## src/rtl/ex_stage.sv

```systemverilog
// ex_stage: execute stage of the 5-stage RV32IM pipeline.
// It takes the operands held in the ID/EX register and produces the writeback
// value and the memory-access fields for the EX/MEM register.
// RV32I ALU ops and the four multiplies are single-cycle combinational.
// DIV/DIVU/REM/REMU use an iterative restoring divider that produces one
// quotient bit per cycle. While it runs, stallreq_o is held high.
//
// Ports:
//   clk, rst            clock and synchronous active-high reset
//   stall[5:0]          pipeline stall vector; bit 4 holds EX/MEM
//   opcode_i, func3_i,  decoded instruction fields (opcode 0 = bubble)
//   func7_i
//   data1_i, data2_i    operands (rs1/PC, rs2/immediate)
//   ls_offset_i         load/store byte offset
//   wd_i, wreg_i        destination register and writeback enable
//   wd_o, wreg_o        destination passthrough
//   wdata_o             result
//   mem_op_o, mem_func3_o  opcode/func3 passthrough for MEM
//   mem_addr_o          effective address for LOAD/STORE, else 0
//   mem_sdata_o         store data for STORE, else 0
//   stallreq_o          EX needs the upstream stages frozen
module ex_stage #(
  parameter int XLEN = 32
) (
  input  logic            clk,
  input  logic            rst,
  input  logic [5:0]      stall,
  input  logic [6:0]      opcode_i,
  input  logic [2:0]      func3_i,
  input  logic [6:0]      func7_i,
  input  logic [XLEN-1:0] data1_i,
  input  logic [XLEN-1:0] data2_i,
  input  logic [XLEN-1:0] ls_offset_i,
  input  logic [4:0]      wd_i,
  input  logic            wreg_i,
  output logic [4:0]      wd_o,
  output logic            wreg_o,
  output logic [XLEN-1:0] wdata_o,
  output logic [6:0]      mem_op_o,
  output logic [2:0]      mem_func3_o,
  output logic [XLEN-1:0] mem_addr_o,
  output logic [XLEN-1:0] mem_sdata_o,
  output logic            stallreq_o
);

  localparam logic [6:0] OPC_OP    = 7'b0110011;
  localparam logic [6:0] OPC_OPIMM = 7'b0010011;
  localparam logic [6:0] OPC_LUI   = 7'b0110111;
  localparam logic [6:0] OPC_AUIPC = 7'b0010111;
  localparam logic [6:0] OPC_JAL   = 7'b1101111;
  localparam logic [6:0] OPC_JALR  = 7'b1100111;
  localparam logic [6:0] OPC_LOAD  = 7'b0000011;
  localparam logic [6:0] OPC_STORE = 7'b0100011;
  localparam logic [6:0] F7_BASE   = 7'b0000000;
  localparam logic [6:0] F7_ALT    = 7'b0100000;
  localparam logic [6:0] F7_MULDIV = 7'b0000001;
  localparam int SHW = $clog2(XLEN);
  localparam int CW  = $clog2(XLEN);
  localparam logic [XLEN-1:0] SMIN = {1'b1, {(XLEN-1){1'b0}}};

  typedef enum logic [1:0] {S_IDLE, S_BUSY, S_DONE} div_state_e;

  // ---------------- decode ----------------
  logic is_m, is_div, alt;
  assign is_m   = (opcode_i == OPC_OP) && (func7_i == F7_MULDIV);
  assign is_div = is_m && func3_i[2];
  assign alt    = (func7_i == F7_ALT);

  // ---------------- base ALU ----------------
  logic [SHW-1:0]         shamt;
  logic signed [XLEN-1:0] d1s, d2s;
  logic [XLEN-1:0]        alu_res;
  assign shamt = data2_i[SHW-1:0];
  assign d1s   = data1_i;
  assign d2s   = data2_i;

  always_comb begin
    alu_res = '0;
    case (func3_i)
      3'b000: alu_res = (opcode_i == OPC_OP && alt) ? data1_i - data2_i
                                                    : data1_i + data2_i;
      3'b001: alu_res = data1_i << shamt;
      3'b010: alu_res = {{(XLEN-1){1'b0}}, d1s < d2s};
      3'b011: alu_res = {{(XLEN-1){1'b0}}, data1_i < data2_i};
      3'b100: alu_res = data1_i ^ data2_i;
      3'b101: alu_res = alt ? XLEN'(d1s >>> shamt) : data1_i >> shamt;
      3'b110: alu_res = data1_i | data2_i;
      3'b111: alu_res = data1_i & data2_i;
      default: alu_res = '0;
    endcase
  end

  // ---------------- multiplier ----------------
  // One signed (XLEN+1)x(XLEN+1) product covers all four variants: each
  // operand gets an extension bit that is its sign for signed forms, else 0.
  logic                     mul_a_sgn, mul_b_sgn;
  logic signed [XLEN:0]     mul_a, mul_b;
  logic signed [2*XLEN+1:0] mul_p;
  logic [XLEN-1:0]          mul_res;
  assign mul_a_sgn = (func3_i[1:0] == 2'b01) || (func3_i[1:0] == 2'b10);
  assign mul_b_sgn = (func3_i[1:0] == 2'b01);
  assign mul_a     = {mul_a_sgn & data1_i[XLEN-1], data1_i};
  assign mul_b     = {mul_b_sgn & data2_i[XLEN-1], data2_i};
  assign mul_p     = mul_a * mul_b;
  assign mul_res   = (func3_i[1:0] == 2'b00) ? mul_p[XLEN-1:0]
                                             : mul_p[2*XLEN-1:XLEN];

  // ---------------- divider ----------------
  logic            div_sgn, a_neg, b_neg, div_zero, div_ovf;
  logic [XLEN-1:0] a_mag, b_mag;
  assign div_sgn  = ~func3_i[0];
  assign a_neg    = div_sgn & data1_i[XLEN-1];
  assign b_neg    = div_sgn & data2_i[XLEN-1];
  assign a_mag    = a_neg ? (~data1_i + 1'b1) : data1_i;
  assign b_mag    = b_neg ? (~data2_i + 1'b1) : data2_i;
  assign div_zero = (data2_i == '0);
  assign div_ovf  = div_sgn && (data1_i == SMIN) && (data2_i == '1);

  div_state_e      state_q, state_d;
  logic [XLEN-1:0] dvd_q, dvd_d, dsr_q, dsr_d, quot_q, quot_d, rem_q, rem_d;
  logic [CW-1:0]   cnt_q, cnt_d;
  logic            qneg_q, qneg_d, rneg_q, rneg_d, isrem_q, isrem_d;
  logic            div_stall, div_vld;
  logic [XLEN-1:0] div_res;

  // Restoring step: shift the next dividend bit into the partial remainder
  // and try to subtract the divisor. One extra bit catches the borrow.
  logic [XLEN:0] sh, diff;
  assign sh   = {rem_q, dvd_q[XLEN-1]};
  assign diff = sh - {1'b0, dsr_q};

  always_comb begin
    state_d   = state_q;
    dvd_d     = dvd_q;
    dsr_d     = dsr_q;
    quot_d    = quot_q;
    rem_d     = rem_q;
    cnt_d     = cnt_q;
    qneg_d    = qneg_q;
    rneg_d    = rneg_q;
    isrem_d   = isrem_q;
    div_stall = 1'b0;
    div_vld   = 1'b0;
    div_res   = '0;
    case (state_q)
      S_IDLE: if (is_div) begin
        if (div_zero) begin
          div_vld = 1'b1;
          div_res = func3_i[1] ? data1_i : '1;
        end else if (div_ovf) begin
          div_vld = 1'b1;
          div_res = func3_i[1] ? '0 : SMIN;
        end else begin
          div_stall = 1'b1;
          dvd_d     = a_mag;
          dsr_d     = b_mag;
          quot_d    = '0;
          rem_d     = '0;
          cnt_d     = '0;
          qneg_d    = a_neg ^ b_neg;
          rneg_d    = a_neg;
          isrem_d   = func3_i[1];
          state_d   = S_BUSY;
        end
      end
      S_BUSY: begin
        div_stall = 1'b1;
        dvd_d     = {dvd_q[XLEN-2:0], 1'b0};
        rem_d     = diff[XLEN] ? sh[XLEN-1:0] : diff[XLEN-1:0];
        quot_d    = {quot_q[XLEN-2:0], ~diff[XLEN]};
        cnt_d     = cnt_q + 1'b1;
        if (cnt_q == CW'(XLEN-1)) state_d = S_DONE;
      end
      S_DONE: begin
        div_vld = 1'b1;
        if (isrem_q) div_res = rneg_q ? (~rem_q + 1'b1) : rem_q;
        else         div_res = qneg_q ? (~quot_q + 1'b1) : quot_q;
        // Leave only once EX/MEM is free to capture the result.
        if (!stall[4]) state_d = S_IDLE;
      end
      default: state_d = S_IDLE;
    endcase
  end

  always_ff @(posedge clk) begin
    if (rst) begin
      state_q <= S_IDLE;
      dvd_q   <= '0;
      dsr_q   <= '0;
      quot_q  <= '0;
      rem_q   <= '0;
      cnt_q   <= '0;
      qneg_q  <= 1'b0;
      rneg_q  <= 1'b0;
      isrem_q <= 1'b0;
    end else begin
      state_q <= state_d;
      dvd_q   <= dvd_d;
      dsr_q   <= dsr_d;
      quot_q  <= quot_d;
      rem_q   <= rem_d;
      cnt_q   <= cnt_d;
      qneg_q  <= qneg_d;
      rneg_q  <= rneg_d;
      isrem_q <= isrem_d;
    end
  end

  // ---------------- outputs ----------------
  always_comb begin
    wd_o        = '0;
    wreg_o      = 1'b0;
    wdata_o     = '0;
    mem_op_o    = '0;
    mem_func3_o = '0;
    mem_addr_o  = '0;
    mem_sdata_o = '0;
    stallreq_o  = 1'b0;
    if (!rst) begin
      wd_o        = wd_i;
      wreg_o      = wreg_i;
      mem_op_o    = opcode_i;
      mem_func3_o = func3_i;
      stallreq_o  = div_stall;
      if (opcode_i == OPC_LOAD || opcode_i == OPC_STORE)
        mem_addr_o = data1_i + ls_offset_i;
      if (opcode_i == OPC_STORE)
        mem_sdata_o = data2_i;
      case (opcode_i)
        OPC_OP: begin
          if (is_m)
            wdata_o = func3_i[2] ? (div_vld ? div_res : '0) : mul_res;
          else if (func7_i == F7_BASE || func7_i == F7_ALT)
            wdata_o = alu_res;
        end
        OPC_OPIMM: wdata_o = alu_res;
        OPC_LUI, OPC_AUIPC, OPC_JAL, OPC_JALR: wdata_o = data1_i + data2_i;
        default: wdata_o = '0;
      endcase
    end
  end

  logic unused_bits;
  assign unused_bits = ^{stall[5], stall[3:0], mul_p[2*XLEN+1:2*XLEN]};

endmodule

```

## config.mk

```make
export PLATFORM = asap7
export DESIGN_NAME = ex_stage
export DESIGN_NICKNAME = d
export VERILOG_FILES = /design/src/rtl/ex_stage.sv
export SDC_FILE = /design/constraint.sdc
export NUM_CORES = 2
export LEC_CHECK = 0
export BUFFER_PORTS_ARGS = -buffer_cell BUFx2_ASAP7_75t_R
export CAP_MARGIN = 20
export CORE_MARGIN = 1.2
export CORE_UTILIZATION = 40
export CORNER = BC
export DETAILED_ROUTE_END_ITERATION = 8
export GPL_ROUTABILITY_DRIVEN = 1
export PLACE_DENSITY = 0.68
export SETUP_SLACK_MARGIN = 30.0
export SLEW_MARGIN = 20
export SYNTH_ARGS = -nofsm -noshare
export SYNTH_HDL_FRONTEND = slang
export SYNTH_SLANG_ARGS = --single-unit
export TNS_END_PERCENT = 50
```

## constraint.sdc

```tcl
# times in ps, capacitances in fF
create_clock -name clk -period 1380 [get_ports clk]
set_input_delay 276 -clock clk [delete_from_list [all_inputs] [get_ports clk]]
set_output_delay 276 -clock clk [all_outputs]
set_load 0.5 [all_outputs]
```

* After elaboration in Yosys (flattened, before gate mapping)
Cells that the tools add are included. Widths: inputs -> output; s select.
Word-level totals: register bits after elaboration 138, latch bits 0, RAM bits 0, memory bits (read-only) 0, output and inout port bits 113, logic and storage cells 145, memories 0
Operators by class: add/sub/neg operators 9, $mul 1, divide/modulo/power cells 0, $lt $le $gt $ge 2, eq/ne operators 29, shift operators 3, mux-type cells 58, bitwise operators 16, reduce and logical (&&, ||, !) cells 18
Operators with widths (number):
- $mux 32 | 29
- $pmux 32 s2 | 4
- $pmux 32 s8 | 1
- $add 32x1->32 const B | 4
- $not 32->32 | 4
- $pmux 32 s3 | 1
- $add 32x32->32 | 2
- $eq 32x32->1 const B | 2
- $lt 32x32->1 | 2
- $mul 33x33->64 | 1
- $sub 33x32->33 | 1
- $and 32x32->32 | 1
- $logic_not 32->1 | 1
- $or 32x32->32 | 1
- $shl 32x5->32 | 1
- $shr 32x5->32 | 1
- $sshr 32x5->32 | 1
- $sub 32x32->32 | 1
- $xor 32x32->32 | 1
- $eq 7x6->1 const B | 4
- $mux 5 | 4
- $eq 7x5->1 const B | 2
- $eq 7x7->1 const B | 2
- $eq 3x3->1 const B | 4
- 28 further kinds | 61

* Depth between registers and ports, before layout
depth after elaboration 12, mapped depth 39, gate-level depth less buffers 34

* Least setup slack after synthesis
OpenSTA, ideal clock, no wires.
path kind input port to output port, start point input port data2_i[3], end point output port wdata_o[29], arrival 1145.3 ps, data required time 1104.0 ps, path slack -41.3 ps, stages 39, cells stage by stage BUFx2 BUFx2 BUFx2 BUFx2 BUFx2 BUFx2 BUFx2 BUFx2 AND2x2 FAx1 INVx1 FAx1 INVx1 FAx1 INVx1 FAx1 INVx1 FAx1 [... 3 more ...] FAx1 INVx1 FAx1 XOR2x2 AND2x2 AND3x1 AND2x2 AOI22x1 NAND3x1 AO21x1 AO21x1 AO21x1 AO31x2 AO21x1 XNOR2x2 AO21x1 AOI211x1 OA31x2
Between the ends: longest elaborated chain between the ends 11, elaborated cells between the ends (all ways) 27, those cells by class 2 x add/sub; 1 x mul; 1 x eq/ne; 3 x shift; 18 x mux; 2 x reduce/logical
RTL lines:
- start: declaration | RTL line 32 | input logic [XLEN-1:0] data2_i,
- branches (longest 9 deep; another with $mul 33x33->64)
- $pmux 32 s3 * | RTL line 229 | case (opcode_i)
- $mux 32 * | RTL line 219 | if (!rst) begin
- end: declaration | RTL line 38 | output logic [XLEN-1:0] wdata_o,
Every way passes the cells marked *.

* Final worst setup path
start point input port data2_i[4], end point output port wdata_o[31]
Same word-level chain as after synthesis.

==> results.json <==
{
  "status": "finished clean",
  "dieArea_um2": 2480,
  "root_buffer": "BUFx16f",
  "clkTransAtPathRegs_ps": 10,
  "fmax_ghz": 0.744,
  "critPathArrivalTime_ps": 1068,
  "tritoncts": "built",
  "worstPathRequired_ps": 1104,
  "hold_path.class": "reg2reg",
  "portBuffers": 234,
  "crit_path_end_kind": "primary output",
  "yosysMostFrequentCell": "INVx1",
  "grt_max_degree": 82,
  "cp_common_cell": "FAx1",
  "routed_via_density": 8.04,
  "drv_slew": 0,
  "grt_util_all_layers_pct": 13.2,
  "grt_pass1_wl_um": 40400,
  "core_region_area_um2": 2220,
  "design_area_um2": 946,
  "first_global_vias": 66701,
  "clockBufferDepth": 2,
  "die_w_um": 49.8,
  "syn_to_final_growth_pct": 5.29,
  "relSlewSlack_pct": 32.5,
  "ios": 240,
  "dr.first_iter.drc_count": 2034,
  "yosysTopAreaCellShare_pct": 23.0,
  "setup_violations": 0,
  "nFillCells": 10901,
  "crit_fanout": 16,
  "routabilityCongestion": 0.701,
  "ant_nets": 0,
  "period_minus_slack_ps": 1344,
  "cts_buffers": 17,
  "diodes": 0,
  "post-route-period-util_pct": 97.4,
  "slowest_delay_ps": 51,
  "synth_common_cells": "INVx1 (2001), AND2x2 (1247), FAx1 (1014)",
  "hpwl_um": 23100,
  "worst_slew_pin_slew_ps": 216,
  "synthTopCellsByArea": "FAx1 (23%), AND2x2 (12%), INVx1 (9.7%)",
  "hold_viol": 0,
  "postPlaceCellArea_um2": 911,
  "synth_cell_type_count": 46,
  "die_h_um": 49.8,
  "cts_hold_buf": 0,
  "rsz0062_at_grt": "yes",
  "final_net_count": 9804,
  "drive_gt1_share_pct": 41.8,
  "htree_levels": 4,
  "crit_slowest_cell": "FAx1",
  "ys_seq_elements": 138,
  "seqCellArea_um2": 40.2,
  "grt_overflow": 0,
  "yosysSeqAreaShare_pct": 4.48,
  "synth_warnings": 1,
  "clock_sinks": 138,
  "finClkSkew_ps": 6.55,
  "critPathKind": "in2out",
  "drv_cap": 0,
  "synth_area_leader_cell": "FAx1",
  "num_vias": 73240,
  "setup_tns_ps": 0,
  "row_count": 174,
  "syn-cell-area_um2": 899,
  "start_kind": "input pin",
  "first_pass_iters": 6,
  "insertion_delay_ps": 53,
  "postSynthAreaPerCell_um2": 0.105,
  "start_util_pct": 40.4,
  "route.detailed.drc": 0,
  "synthArstFlopShare_pct": 0,
  "multi_input_area_um2": 733,
  "routed_wl_um": 28200,
  "routedWlPerCell_um": 3.09,
  "netlist_instances": 8552,
  "syn_nets": 9693,
  "synth_ff_type": "DFFHQNx1"
}
cell families (layout without fill, tap and decap cells):
family	count (synthesis)	count (layout)	synth area share [%]
simple gates	2407	2407	23.8
buf+inv	2575	2698	14.5
compound gates	1470	1470	18.0
fa+ha+maj	1214	1214	26.0
xor+xnor	748	748	13.3
flops	138	138	4.48
worst max-delay path: cells and delay by family:
| family | cells | cell delay, ps |
|---|---|---|
| AND/OR/NAND/NOR | 5 | 89 |
| AO/OA/AOI/OAI | 9 | 169 |
| XOR/XNOR | 4 | 122 |
| buffers and inverters | 11 | 191 |
| adder cells (fa/ha/maj) | 5 | 183 |
routing by layer:
metal / wire length (µm) / vias up / global-route usage [%]
M1: - / 24231 / -
M2: 8010 / 41515 / 27.4
M3: 13700 / 6670 / 27.0
M4: 4960 / 746 / 5.85
M5: 1390 / 58 / 3.86
M6: 66 / 20 / 0.0788
M7: 79 / - / 0.270
timing repair:
action                     in CTS  in global routing
setup buffers                  60                119
gates cloned                    1                 10
resized for setup              21                171
pin swaps                      47                247
setup endpoints to repair      14                 25
cells in the final DEF, fill, tap and decap left out, types with 19 or more instances in the layout:
cell type	synthesis	layout
AND2x2	1247	1202
AND2x4	0	45
AND3x1	168	164
AND4x1	47	46
AO21x1	529	524
AO221x1	46	46
AO222x2	23	23
AO22x1	45	45
AO32x1	96	96
AOI21x1	59	59
BUFx2	554	211
BUFx3	14	342
BUFx6f	3	75
DFFHQNx1	138	138
FAx1	1014	1014
INVx1	2001	1987
MAJx2	200	200
NAND2x1	293	275
NAND2x2	1	19
NOR2x1	318	318
OA211x2	180	180
OA21x2	292	292
OAI21x1	71	71
OAI22x1	40	40
OR2x2	135	135
OR3x1	138	137
OR4x1	23	23
XNOR2x2	515	515
XOR2x2	233	233
layout make-up:
| type | instances | share of cell area [%] |
|---|---|---|
| clock buffer | 22 | 0.911 |
| clock inverter | 9 | 0.0971 |
| inverter | 2001 | 9.29 |
| multi-input combinational | 5839 | 77.4 |
| sequential | 138 | 4.25 |
| tap | 436 | 1.34 |
| timing repair buffer | 666 | 6.69 |
per-stage QoR:
step | std cells | hold slack [ps] | setup slack, ps | utilization [%]
floorplan | 8552 | 36.9 | 30.0 | -
global route | 9111 | 39.4 | 18.9 | 42.6
CTS | 8980 | 38.5 | 27.6 | 41.7
detailed placement | 8888 | 38.2 | 7.90 | 41.0
global placement | 8886 | 38.3 | 12.4 | 41.0
finish | 9111 | 38.5 | 36.4 | 42.6
sequential cells by signal, summed over array words and instances, names as in the netlist:
name,flops
rem_q,32
quot_q,32
cnt_q,5
dvd_q,32
dsr_q,32
qneg_q,1
state_q,2
isrem_q,1
rneg_q,1
path summary, 6_finish.rpt:
path | slack, ps | to | from | depth (start not counted)
max | 36 | wdata_o[31] | data2_i[4] | 34
min | 39 | dvd_q[1] | dvd_q[1] | 1
max reg2reg | 814 | rem_q[4] | rem_q[0] | 19
min reg2reg | 39 | dvd_q[1] | dvd_q[1] | 1
Power is left out: the tool's default activity adds up to more than one toggle a clock period on the data nets, which glitch-free logic cannot reach.
